$ cat src/rtl/hdmi_intf.sv
// 640x480@60 DVI/HDMI source: raster timing, 8-bar colour pattern and TMDS
// encoding of three colour channels into parallel 10-bit symbols for a 10:1 serializer.
module hdmi_intf #(
    parameter int HORIZONTAL_PIXELS = 800,
    parameter int VERTICAL_LINES    = 525,
    parameter int H_ACTIVE          = 640,
    parameter int H_FRONT           = 16,
    parameter int H_SYNC            = 96,
    parameter int V_ACTIVE          = 480,
    parameter int V_FRONT           = 10,
    parameter int V_SYNC            = 2,
    parameter int SYNC_ACTIVE_LOW   = 1
) (
    input  logic       clk_in,
    input  logic       rst_in,
    output logic       hsync,
    output logic       vsync,
    output logic       de,
    output logic [9:0] pixel_x,
    output logic [9:0] pixel_y,
    output logic [9:0] tmds_ch0,
    output logic [9:0] tmds_ch1,
    output logic [9:0] tmds_ch2,
    output logic [9:0] tmds_clk
);
    localparam logic [9:0] H_LAST_C   = 10'(HORIZONTAL_PIXELS - 1);
    localparam logic [9:0] V_LAST_C   = 10'(VERTICAL_LINES - 1);
    localparam logic [9:0] H_ACT_C    = 10'(H_ACTIVE);
    localparam logic [9:0] V_ACT_C    = 10'(V_ACTIVE);
    localparam logic [9:0] HS_BEG_C   = 10'(H_ACTIVE + H_FRONT);
    localparam logic [9:0] HS_END_C   = 10'(H_ACTIVE + H_FRONT + H_SYNC);
    localparam logic [9:0] VS_BEG_C   = 10'(V_ACTIVE + V_FRONT);
    localparam logic [9:0] VS_END_C   = 10'(V_ACTIVE + V_FRONT + V_SYNC);
    localparam logic       SYNC_ON_C  = (SYNC_ACTIVE_LOW != 0) ? 1'b0 : 1'b1;
    localparam logic [9:0] CTRL_00_C  = 10'b1101010100;
    localparam logic [9:0] CTRL_01_C  = 10'b0010101011;
    localparam logic [9:0] CTRL_10_C  = 10'b0101010100;
    localparam logic [9:0] CTRL_11_C  = 10'b1010101011;
    localparam logic [9:0] TMDS_CLK_C = 10'b0000011111;

    logic [9:0]        h_cnt_r, v_cnt_r;
    logic              de_s, hs_on_s, vs_on_s;
    logic [2:0]        bar_s;
    logic [23:0]       colour_s, rgb_s;
    logic              de_r, hsync_r, vsync_r;
    logic [23:0]       rgb_r;
    logic [15:0]       enc0_s, enc1_s, enc2_s;
    logic [9:0]        ch0_r, ch1_r, ch2_r;
    logic signed [5:0] disp0_r, disp1_r, disp2_r;

    function automatic logic [3:0] ones8(input logic [7:0] d);
        logic [3:0] n;
        n = 4'd0;
        for (int i = 0; i < 8; i++) begin
            n = n + {3'b000, d[i]};
        end
        return n;
    endfunction

    function automatic logic [9:0] ctrl_symbol(input logic c1, input logic c0);
        logic [9:0] s;
        case ({c1, c0})
            2'b00:   s = CTRL_00_C;
            2'b01:   s = CTRL_01_C;
            2'b10:   s = CTRL_10_C;
            2'b11:   s = CTRL_11_C;
            default: s = CTRL_00_C;
        endcase
        return s;
    endfunction

    // Returns {next running disparity, 10-bit symbol}; bal is ones minus zeros of q_m[7:0].
    function automatic logic [15:0] tmds_encode(input logic [7:0] d, input logic signed [5:0] cnt);
        logic [8:0]        qm;
        logic [3:0]        n1d, n1q;
        logic signed [5:0] bal, nxt;
        logic [9:0]        q;
        logic              use_xnor;
        n1d      = ones8(d);
        use_xnor = (n1d > 4'd4) || ((n1d == 4'd4) && !d[0]);
        qm       = 9'd0;
        qm[0]    = d[0];
        for (int i = 1; i < 8; i++) begin
            if (use_xnor) begin
                qm[i] = ~(qm[i-1] ^ d[i]);
            end else begin
                qm[i] = qm[i-1] ^ d[i];
            end
        end
        qm[8] = ~use_xnor;
        n1q   = ones8(qm[7:0]);
        bal   = $signed({1'b0, n1q, 1'b0}) - 6'sd8;
        if ((cnt == 6'sd0) || (n1q == 4'd4)) begin
            q   = {~qm[8], qm[8], (qm[8] ? qm[7:0] : ~qm[7:0])};
            nxt = qm[8] ? (cnt + bal) : (cnt - bal);
        end else if (((cnt > 6'sd0) && (bal > 6'sd0)) || ((cnt < 6'sd0) && (bal < 6'sd0))) begin
            q   = {1'b1, qm[8], ~qm[7:0]};
            nxt = cnt + (qm[8] ? 6'sd2 : 6'sd0) - bal;
        end else begin
            q   = {1'b0, qm[8], qm[7:0]};
            nxt = cnt - (qm[8] ? 6'sd0 : 6'sd2) + bal;
        end
        return {nxt, q};
    endfunction

    // Raster counters: h wraps every line, v advances on h wrap.
    always_ff @(posedge clk_in) begin
        if (rst_in) begin
            h_cnt_r <= 10'd0;
            v_cnt_r <= 10'd0;
        end else if (h_cnt_r == H_LAST_C) begin
            h_cnt_r <= 10'd0;
            if (v_cnt_r == V_LAST_C) begin
                v_cnt_r <= 10'd0;
            end else begin
                v_cnt_r <= v_cnt_r + 10'd1;
            end
        end else begin
            h_cnt_r <= h_cnt_r + 10'd1;
        end
    end

    // Timing decode and colour-bar selection from the current counters.
    always_comb begin
        de_s    = (h_cnt_r < H_ACT_C) && (v_cnt_r < V_ACT_C);
        hs_on_s = (h_cnt_r >= HS_BEG_C) && (h_cnt_r < HS_END_C);
        vs_on_s = (v_cnt_r >= VS_BEG_C) && (v_cnt_r < VS_END_C);
        if (h_cnt_r < 10'd80) begin
            bar_s = 3'd0;
        end else if (h_cnt_r < 10'd160) begin
            bar_s = 3'd1;
        end else if (h_cnt_r < 10'd240) begin
            bar_s = 3'd2;
        end else if (h_cnt_r < 10'd320) begin
            bar_s = 3'd3;
        end else if (h_cnt_r < 10'd400) begin
            bar_s = 3'd4;
        end else if (h_cnt_r < 10'd480) begin
            bar_s = 3'd5;
        end else if (h_cnt_r < 10'd560) begin
            bar_s = 3'd6;
        end else begin
            bar_s = 3'd7;
        end
        case (bar_s)
            3'd0:    colour_s = 24'hFFFFFF;
            3'd1:    colour_s = 24'hFFFF00;
            3'd2:    colour_s = 24'h00FFFF;
            3'd3:    colour_s = 24'h00FF00;
            3'd4:    colour_s = 24'hFF00FF;
            3'd5:    colour_s = 24'hFF0000;
            3'd6:    colour_s = 24'h0000FF;
            default: colour_s = 24'h000000;
        endcase
        if (de_s) begin
            rgb_s = colour_s;
        end else begin
            rgb_s = 24'h000000;
        end
    end

    // Stage 1: registered timing strobes and pixel colour.
    always_ff @(posedge clk_in) begin
        if (rst_in) begin
            de_r    <= 1'b0;
            hsync_r <= ~SYNC_ON_C;
            vsync_r <= ~SYNC_ON_C;
            rgb_r   <= 24'h000000;
        end else begin
            de_r    <= de_s;
            hsync_r <= hs_on_s ? SYNC_ON_C : ~SYNC_ON_C;
            vsync_r <= vs_on_s ? SYNC_ON_C : ~SYNC_ON_C;
            rgb_r   <= rgb_s;
        end
    end

    // Per-channel encoder results against each channel's running disparity.
    always_comb begin
        enc0_s = tmds_encode(rgb_r[7:0], disp0_r);
        enc1_s = tmds_encode(rgb_r[15:8], disp1_r);
        enc2_s = tmds_encode(rgb_r[23:16], disp2_r);
    end

    // Stage 2: TMDS symbols; blanking sends control codes and clears disparity.
    always_ff @(posedge clk_in) begin
        if (rst_in) begin
            ch0_r   <= ctrl_symbol(~SYNC_ON_C, ~SYNC_ON_C);
            ch1_r   <= CTRL_00_C;
            ch2_r   <= CTRL_00_C;
            disp0_r <= 6'sd0;
            disp1_r <= 6'sd0;
            disp2_r <= 6'sd0;
        end else if (de_r) begin
            ch0_r   <= enc0_s[9:0];
            ch1_r   <= enc1_s[9:0];
            ch2_r   <= enc2_s[9:0];
            disp0_r <= enc0_s[15:10];
            disp1_r <= enc1_s[15:10];
            disp2_r <= enc2_s[15:10];
        end else begin
            ch0_r   <= ctrl_symbol(vsync_r, hsync_r);
            ch1_r   <= ctrl_symbol(1'b0, 1'b0);
            ch2_r   <= ctrl_symbol(1'b0, 1'b0);
            disp0_r <= 6'sd0;
            disp1_r <= 6'sd0;
            disp2_r <= 6'sd0;
        end
    end

    assign pixel_x  = h_cnt_r;
    assign pixel_y  = v_cnt_r;
    assign de       = de_r;
    assign hsync    = hsync_r;
    assign vsync    = vsync_r;
    assign tmds_ch0 = ch0_r;
    assign tmds_ch1 = ch1_r;
    assign tmds_ch2 = ch2_r;
    assign tmds_clk = TMDS_CLK_C;
endmodule

$ cat config.mk
export PLATFORM = asap7
export DESIGN_NAME = hdmi_intf
export DESIGN_NICKNAME = d
export VERILOG_FILES = /design/src/rtl/hdmi_intf.sv
export SDC_FILE = /design/constraint.sdc
export NUM_CORES = 1
export LEC_CHECK = 0
export ABC_CLOCK_PERIOD_IN_PS = 205
export BUFFER_PORTS_ARGS = -buffer_cell BUFx2_ASAP7_75t_R
export CAP_MARGIN = 15
export CORE_UTILIZATION = 45
export CORNER = BC
export CTS_CLUSTER_DIAMETER = 10
export DETAILED_ROUTE_END_ITERATION = 7
export PLACE_DENSITY = 0.71
export RECOVER_POWER = 100
export SLEW_MARGIN = 20
export SYNTH_ARGS = -nofsm -noshare
export SYNTH_HDL_FRONTEND = slang
export SYNTH_SLANG_ARGS = --single-unit
$ cat constraint.sdc
# times in ps, capacitances in fF
create_clock -name clk_in -period 205 [get_ports clk_in]
set_input_delay 41 -clock clk_in [delete_from_list [all_inputs] [get_ports clk_in]]
set_output_delay 41 -clock clk_in [all_outputs]
set_load 1 [all_outputs]
Word level (Yosys, flattened, before mapping)
Cells that the tools add are included.

Register bits after elaboration: 95. Latch bits: 0. Bits in writable memories: 0. ROM bits: 0. Output and inout port bits: 63. Word-level logic and storage cells: 262. Memories: 0.

Add/subtract/negate cells: 65. Multiply operators: 0. Div/mod/pow operators: 0. $lt $le $gt $ge: 28. Eq/ne operators: 17. Shifts and indexed selects: 0. Multiplexer cells: 58. Bitwise operators: 50. Reductions and logical operators: 32.

Operators with widths (count): one-hot mux 24 bit (7 select lines) (1); adder 4 x 1 -> 4 bit (24); 2-to-1 mux 10 bit (8); 2-to-1 mux 6 bit (9); < comparator 10 x 9 -> 1 bit (second input constant) (5); one-hot mux 10 bit (4 select lines) (1); adder 6 bit (6); > comparator 6 x 1 -> 1 bit (second input constant) (6); < comparator 6 x 1 -> 1 bit (second input constant) (6); subtractor 6 bit (6); < comparator 10 bit (second input constant) (3); inverter 1 bit (26); adder 3 x 1 -> 4 bit (6); == test 4 x 3 -> 1 bit (second input constant) (6); 2-to-1 mux 1 bit (24); 2-to-1 mux 8 bit (3); inverter 8 bit (3); bitwise XOR 1 bit (21); adder 10 x 1 -> 10 bit (second input constant) (2); == test 10 bit (second input constant) (2); < comparator 10 x 8 -> 1 bit (second input constant) (2); adder 2 x 1 -> 3 bit (6); adder 6 x 3 -> 6 bit (3); zero test 6 bit (3); other kinds (20) (68).

Longest topological paths before layout
Gate-level depths: netlist of run 1.

Word-level depth: 37. Depth in mapped cells: 7. Mapped depth without buffers: 5.

Least setup slack after synthesis of run 1
No wires, ideal clock.

Path type: register -> register. Start: register h_cnt_r[4], in the netlist pixel_x[4]. End: register v_cnt_r[4], in the netlist pixel_y[4]. Data arrival time: 209.5 ps. Path slack: -19.5 ps. Stages on the path, launching flop included: 8. Cells stage by stage: DFFHQNx1 BUFx6f OR5x1 OR5x1 BUFx6f OR5x1 XNOR2x1 AND2x4.

Longest elaborated chain between the ends: 1.

RTL lines: start, declared (line 41) `logic [9:0] h_cnt_r, v_cnt_r;`; start signal, assigned (line 119) `h_cnt_r <= h_cnt_r + 10'd1;`; == test 10 bit (line 111) `end else if (h_cnt_r == H_LAST_C) begin`; end signal, assigned (line 116) `v_cnt_r <= v_cnt_r + 10'd1;`; end, declared (line 41).

Every way passes these cells. A chain may end at the register's enable or synchronous reset.

Worst setup path after layout of run 1
Start: register h_cnt_r[0], in the netlist pixel_x[0]. End: register v_cnt_r[4], in the netlist pixel_y[4].

Same word-level chain as after synthesis.

==> impl_metrics.ini, run 1 <==
[power_and_ir_drop]
worst_ir_drop_vdd_v = 0.00507
p_per_area_nw_per_um2 = 16600
power_uw = 748
p_leak_nw = 30.5

[sta]
fin_skew_ps = 5.01
slew_viol_final = 0
finalSetupViolations = 0
hold_viol = 0
grt_setup_unrepaired = yes
setup_slack_ps = 2.32
fin_crit_ps = 203
maxSlewHeadroom_pct = 79.6
max_freq_mhz = 4930
period_share_pct = 98.9
worst_slew_pin_slew_ps = 65.3

[route]
wl_m2_um = 244
first_pass_iters = 4
avgViaCountPerCell = 5.90
route.detailed.drc = 0
drt_wl_total_um = 619
drt_iter0_markers = 69
m3WireLength_um = 295
wl_per_cell_um = 1.42
m4_length_um = 52
vias = 2572
antenna_left = 0

[global_routing]
grt_use_total_pct = 5.94
grt_pass1_vias = 2390
grt_remaining_overflow = 0
grt_first_pass_wirelength_um = 1060
grt_max_degree = 16

[status]
outcome = finished clean

[finish]
final_cell_mix = 76 x BUFx2, 53 x DFFHQNx1, 44 x INVx1
utilization_pct = 52.7
syn_to_final_growth_pct = 13.5
nets = 370
stdcell_area_um2 = 45.2
drive_above_1_share_pct = 39.9
final_common_cell = BUFx2
diodes = 0

[floorplan]
start_util_pct = 46.4
core-area_um2 = 85.8
io_pins = 65
die_h_um = 11.4
dieArea_um2 = 130
rows = 34
die_x_um = 11.4

[critical_path]
ff2ff_setup_slack_ps = 2
crit_arrival_ps = 237
setup.worst_path.class = reg2reg
cp_data_required_time_ps = 239
endpoint_kind = register
critPathLaunchType = register
cp_max_fo = 6

[clock_network]
numClockSinks = 53
postCtsSetupBuffers = 0
cts_buffer_depth = 2
htree_levels = 2
cts-root-buf = BUFx2
cts.clk_slew.worst_paths_ps = 34
cts_tree = done
clock_latency_ps = 43
cts_made_buffers = 5
hold_buffers = 0
cts_resized = 0

[place]
io_buffers = 54
routabilityCongestion = 0.501
place_hpwl_um = 490
placed_cell_area_um2 = 44.4
dp_slack_ps = 3.47

[job]
drv_cap = 0

[synthesis]
syn_area_um2 = 39.8
yosys_warnings = 1
synth_cell_types = 32
synth_area_per_cell_um2 = 0.124
ys_ff_latch = 53
yosysSeqAreaShare_pct = 38.8
synthCells = 322

[hold_path]
hold_class = in2reg
## stage by stage
| step | hold WS [ps] | cells | setup TNS (ps) |
|---|---|---|---|
| global route | 17.7 | 436 | -4.67 |
| global placement | 42.7 | 428 | 0 |
| CTS | 18.5 | 435 | 0 |
| detailed placement | 42.5 | 428 | 0 |
| floorplan | 41.1 | 330 | -14.4 |
| finish | 20.0 | 436 | 0 |
## logic make-up after synthesis
logic type	after synthesis	synth area share, %
XOR/XNOR	24	9.86
AND/OR/NAND/NOR	101	23.8
adder cells (fa/ha/maj)	1	0.330
flip-flops	53	38.8
AO/OA/AOI/OAI	49	12.6
buffers and inverters	92	14.4
other	2	0.220
## flip-flops by register name (all words and copies together) (netlist names)
signal and cells:
vsync 1, disp2_r 5, tmds_ch2 4, disp1_r 5, rgb_r 3, de 1
tmds_ch1 4, pixel_y 10, hsync 1, pixel_x 10, disp0_r 5, tmds_ch0 4
## Yosys cell counts
cell type   n  area, um2
OA211x2     5      0.583
XNOR2x2    13       2.08
INVx1      44       1.92
MAJx2       1      0.131
AO21x1     19       1.66
NOR2x1     12       1.05
OR3x1      19       1.66
AND2x4      2      0.292
AND4x1      2      0.204
AND2x2     16       1.40
AOI22x1     1      0.146
DFFHQNx1   53       15.5
AOI21x1     1      0.117
NAND2x1    11      0.962
OR4x2       1      0.117
NAND3x1     2      0.321
XOR2x2      6      0.962
OR4x1       5      0.510
OR3x2       2      0.204
TIEHIx1     1     0.0437
TIELOx1     1     0.0437
AND3x1     19       1.66
OR2x2       3      0.262
BUFx6f      4      0.583
AND5x1      3      0.350
XNOR2x1     5      0.875
BUFx2      42       3.06
INVx2       1     0.0583
OR5x1       4      0.467
BUFx3       1     0.0875
OAI21x1    11       1.28
OA21x2     12       1.22
## cell type report
cell class                      instances  area [um2]
Clock buffer                            7       0.919
Timing Repair Buffer                   78        5.85
Multi-Input combinational cell        175        18.5
Inverter                               45        1.98
Sequential cell                        53        15.5
Tie cell                               10       0.437
Fill cell                             438        40.6
Tap cell                               68        1.98
## power breakdown
part / total [mW] / internal, mW / switching [mW] / leakage [nW]
clock: 0.233 / 0.110 / 0.123 / 0.761
combinational: 0.0981 / 0.0551 / 0.0430 / 21.5
sequential: 0.417 / 0.403 / 0.0138 / 8.30
total: 0.748 / 0.568 / 0.179 / 30.5
## worst paths after layout
check,startpoint,to,depth (start not counted)
max reg2reg,pixel_x[0],pixel_y[4],6
min reg2reg,disp2_r[4],disp2_r[4],2
min,rst_in,tmds_ch0[6],2
max,pixel_x[0],pixel_y[4],6
## layer usage
metal	part of all wire, %	track usage (%)	vias up
M1	-	-	1079
M2	39	13.3	1312
M3	48	11.4	139
M4	8.4	2.31	42
M5	4.5	2.08	0
M6	0	0	0
M7	0	0	-
## worst max-delay path: stages, from the launching register on
cell	delay, ps
DFFHQNx1	42
OR5x1	36
OR5x1	40
BUFx6f	19
OR5x1	30
XNOR2x1	11
AND2x4	15
(Power assumes the default switching activity.)
==> run 2: changes to the inputs <==
==> constraint.sdc (replaced) <==
# times in ps, capacitances in fF
create_clock -name clk_in -period 205 [get_ports clk_in]
set_input_delay 61.5 -clock clk_in [delete_from_list [all_inputs] [get_ports clk_in]]
set_output_delay 61.5 -clock clk_in [all_outputs]
set_load 1 [all_outputs]
==> run 2 against run 1 <==
- first-iteration DRC count stayed put
- power down 7.6%
- cell count increased by 0.92%
- clock skew increased by 0.15 ps
- worst hold slack improved by 11 ps
- combinational power increased by 0.4%
- global-route usage down 0.12 points
- fmax rose by 0.54%
- register-to-register slack about the same
- count of clock-buffer cells in the layout is 1 lower
- worst setup slack gained 1.1 ps
==> impl_metrics.ini, run 2 (same netlist as run 1, synthesis figures left out) <==
[clock_network]
cts.clk_slew.worst_paths_ps = 36
cts_made_buffers = 5
hold_buffers = 0
numClockSinks = 53
htree_levels = 2
cts_tree = done
clock_latency_ps = 44
cts_buffer_depth = 2
cts-root-buf = BUFx2

[route]
vias = 2546
avgViaCountPerCell = 5.79
wl_m2_um = 237
drt_iter0_markers = 69
drt_wl_total_um = 611
antenna_left = 0
m3WireLength_um = 293
route.detailed.drc = 0
wl_per_cell_um = 1.39
first_pass_iters = 2
m4_length_um = 53

[finish]
utilization_pct = 53.0
diodes = 0
multi_input_area_um2 = 18.5
stdcell_area_um2 = 45.4
seqCellArea_um2 = 15.5
syn_to_final_growth_pct = 14.1
drive_above_1_share_pct = 40.9
fillerInstances = 469
nets = 373
final_cell_mix = 66 x BUFx2, 53 x DFFHQNx1, 42 x INVx1
final_common_cell = BUFx2

[power_and_ir_drop]
p_leak_nw = 31.4
worst_ir_drop_vdd_v = 0.00528
power_uw = 691
p_per_area_nw_per_um2 = 15200

[sta]
grt_setup_unrepaired = yes
max_freq_mhz = 4960
finalSetupViolations = 0
slew_viol_final = 0
fin_crit_ps = 202
fin_skew_ps = 5.16
period_share_pct = 98.3
worst_slew_pin_slew_ps = 53.6
maxSlewHeadroom_pct = 83.2
hold_viol = 0

[job]
drv_cap = 0

[critical_path]
critPathLaunch = pixel_x[0]
cp_data_required_time_ps = 239
r2r-start = pixel_x[0]
cp_max_fo = 6
crit_arrival_ps = 236
endpoint_kind = register
critPathLaunchType = register
setup.worst_path.class = reg2reg

[hold_path]
hp-start = rst_in
hold_class = in2reg

[status]
outcome = finished clean

[place]
io_buffers = 54
routabilityCongestion = 0.503
place_hpwl_um = 484
placed_cell_area_um2 = 44.6

[floorplan]
core-area_um2 = 85.8
start_util_pct = 46.4
die_x_um = 11.4
dieArea_um2 = 130
rows = 34
io_pins = 65
die_h_um = 11.4

[global_routing]
grt_remaining_overflow = 0
grt_pass1_vias = 2473
grt_first_pass_wirelength_um = 1040
grt_use_total_pct = 5.82
grt_max_degree = 20
## run 2: changes by cell type in the layout (fill, tap and decap cells not counted), sizes merged
| cell | delta |
|---|---|
| INV | +2 |
| BUF | +2 |
## run 2: final timing paths
path / end / slack (ps) / depth (start not counted)
worst max-delay path: pixel_y[4] / 3 / 6
worst min-delay path: pixel_y[0] / 31 / 2
worst max register to register: pixel_y[4] / 3 / 6
worst min register to register: disp1_r[5] / 44 / 1
## run 2: report_power, final
group	switching [mW]	internal [mW]	total (mW)	leakage [nW]
Sequential	0.0136	0.403	0.417	8.30
Clock	0.128	0.0473	0.175	0.391
Combinational	0.0429	0.0556	0.0985	22.7
## run 2: repair_timing
item	4_1_cts	5_1_grt
endpoints found under the setup margin	2	7
pin swaps	0	1
setup buffers	1	1
endpoints found under the hold margin	0	0
gates resized for setup	1	5
## run 2: through the flow
step | setup WS [ps] | TNS (ps) | hold slack [ps] | cells
after floorplan | -4.26 | -14.4 | 41.1 | 330
after global placement | 5.58 | 0 | 42.8 | 430
after detailed placement | 3.66 | 0 | 43.5 | 430
after CTS | 0.289 | 0 | 29.0 | 439
after global routing | -2.09 | -3.91 | 27.5 | 440
final | 3.41 | 0 | 30.7 | 440
## run 2: area by class of cell
class	instances	area share [%]
clock inverters	2	0.385
repair buffers	81	14.1
flip-flops and latches	53	34.0
well taps	68	4.37
multi-input cells	175	40.8
clock buffers	6	0.963
tie cells	10	0.963
inverters	45	4.46
## run 2: worst max-delay path, cell delays in order (launching register included)
cell and delay [ps]:
DFFHQNx1 43, OR5x1 36, OR5x1 38, BUFx6f 19
OR5x1 30, XNOR2x1 11, AND2x4 15
## run 2: metal layers
metal  GRT usage [%]  up-vias  share of wire [%]
M2              12.3     1298                 39
M7                 0        -                  0
M1                 -     1086                  -
M6                 0        0                  0
M5              1.83        0                4.3
M3              11.9      124                 48
M4              2.31       38                8.7
==> run 3: changes to the inputs <==
Settings changed: CTS_CLUSTER_DIAMETER 10 to not set, RECOVER_POWER 100 to 50.
==> run 3 against run 2 <==
- register-to-register slack is essentially flat
- first-iteration DRC count is the same
- utilization is essentially flat
- flip-flop and latch count is the same
- die area is the same
- critical endpoint unchanged
==> impl_metrics.ini, run 3 (same netlist as run 1, synthesis figures left out) <==
[route]
vias = 2543
route.detailed.drc = 0
wl_m2_um = 237
avgViaCountPerCell = 5.78
m4_length_um = 53
drt_wl_total_um = 610
first_pass_iters = 2
top_layer = M5
antenna_left = 0
m3WireLength_um = 292
drt_iter0_markers = 69
wl_per_cell_um = 1.39

[floorplan]
dieArea_um2 = 130
core-area_um2 = 85.8
die_x_um = 11.4
start_util_pct = 46.4
io_pins = 65
die_h_um = 11.4
rows = 34

[sta]
hold_viol = 0
fin_setup_tns_ps = 0
maxSlewHeadroom_pct = 83.2
setup_slack_ps = 3.77
worst_slew_pin_slew_ps = 53.6
fin_skew_ps = 5.16
fin_crit_ps = 201
grt_setup_unrepaired = yes
max_freq_mhz = 4970
finalSetupViolations = 0
slew_viol_final = 0
period_share_pct = 98.2

[finish]
diodes = 0
final_cell_mix = 65 x BUFx2, 53 x DFFHQNx1, 42 x INVx1
nets = 373
utilization_pct = 53.0
drive_above_1_share_pct = 41.1
final_common_cell = BUFx2
syn_to_final_growth_pct = 14.2

[place]
place_hpwl_um = 484
dp_slack_ps = 3.66
routabilityCongestion = 0.503
io_buffers = 54

[power_and_ir_drop]
p_switching_uw = 184
power_uw = 691
p_leak_nw = 31.5
comb_power_share_pct = 14.3
seqPwrFrac_pct = 60.3
worst_ir_drop_vdd_v = 0.00528
p_int_uw = 506
switching_share_pct = 26.7
power_frac_clock_pct = 25.4
p_per_area_nw_per_um2 = 15200

[global_routing]
grt_use_total_pct = 5.82
grt_first_pass_wirelength_um = 1040
grt_max_degree = 20
grt_remaining_overflow = 0
grt_pass1_vias = 2473

[hold_path]
whs_path_depth = 2
hp-start = rst_in
hold_class = in2reg
whs_endpoint = pixel_y[0]

[clock_network]
cts-root-buf = BUFx2
cts_tree = done
numClockSinks = 53
htree_levels = 2
clock_latency_ps = 44
hold_buffers = 0
cts.clk_slew.worst_paths_ps = 36
cts_made_buffers = 5
cts_buffer_depth = 2

[critical_path]
endpoint_kind = register
cp_top_family = simple AND/OR/NAND/NOR gates
ff2ff_setup_slack_ps = 4
crit_buf_inv = 1
cpPeakStageDelay_ps = 43
r2r-end = pixel_y[4]
setup.worst_path.class = reg2reg
critPathMostFrequentCell = OR5x1
critPathLaunchType = register
crit_arrival_ps = 236
reg2regPathDepth = 6
r2r-start = pixel_x[0]
critPathSlowestCell = DFFHQNx1
crit_chain = OR5x1 > OR5x1 > BUFx6f > OR5x1 > XNOR2x1 > AND2x4
cp_max_fo = 6
cp_data_required_time_ps = 239

[status]
outcome = finished clean

[job]
drv_cap = 0
[run 3: cell types whose count changed in the layout (fill, tap and decap cells not counted)]
cell	change
BUFx2	-1
BUFx3	+1
OR3x1	-1
OR3x2	+1
[run 3: power by group through the flow]
| stage | logic, mW | registers [mW] | clock network (mW) |
|---|---|---|---|
| floorplan | 0.0905 | 0.428 | 0 |
| global placement | 0.0991 | 0.432 | 0 |
| detailed placement | 0.100 | 0.432 | 0 |
| CTS | 0.100 | 0.417 | 0.178 |
| global route | 0.104 | 0.418 | 0.187 |
| finish | 0.0987 | 0.417 | 0.175 |
[run 3: layout make-up]
class	instances	area [um2]
inverter	45	2.03
multi-input combinational	175	18.5
clock inverter	2	0.175
tie	10	0.437
fill	468	40.3
tap	68	1.98
timing repair buffer	81	6.40
clock buffer	6	0.437
sequential	53	15.5
[run 3: how the worst max path moves through the flow]
stage                     cells past startpoint         end       start  slack [ps]
after floorplan                               6  pixel_y[4]  pixel_x[0]          -4
after global placement                        6  pixel_y[9]  pixel_x[0]           6
after detailed placement                      6  pixel_y[9]  pixel_x[0]           4
after CTS                                     3  pixel_x[8]  pixel_x[8]         0.3
after global routing                          6  pixel_y[4]  pixel_x[0]          -2
final                                         6  pixel_y[4]  pixel_x[0]           4
[run 3: metal layers]
metal  vias up  global-route usage, %
M7           -                      0
M6           0                      0
M5           0                   1.83
M4          38                   2.31
M3         122                   11.9
M2        1297                   12.3
M1        1086                      -
[run 3: what timing repair did]
item	CTS	global route
setup buffers	1	1
hold endpoints to repair	0	0
gates resized for setup	1	5
gates cloned	0	0
endpoints found under the setup margin	2	7
pin swaps	0	1
[run 3: through the flow]
stage	hold slack (ps)	std cells	instance area (um2)
floorplan	41.1	330	40.1
global placement	42.8	430	44.6
detailed placement	43.5	430	44.6
CTS	29.0	439	45.3
global route	27.5	440	45.4
finish	30.7	440	45.4
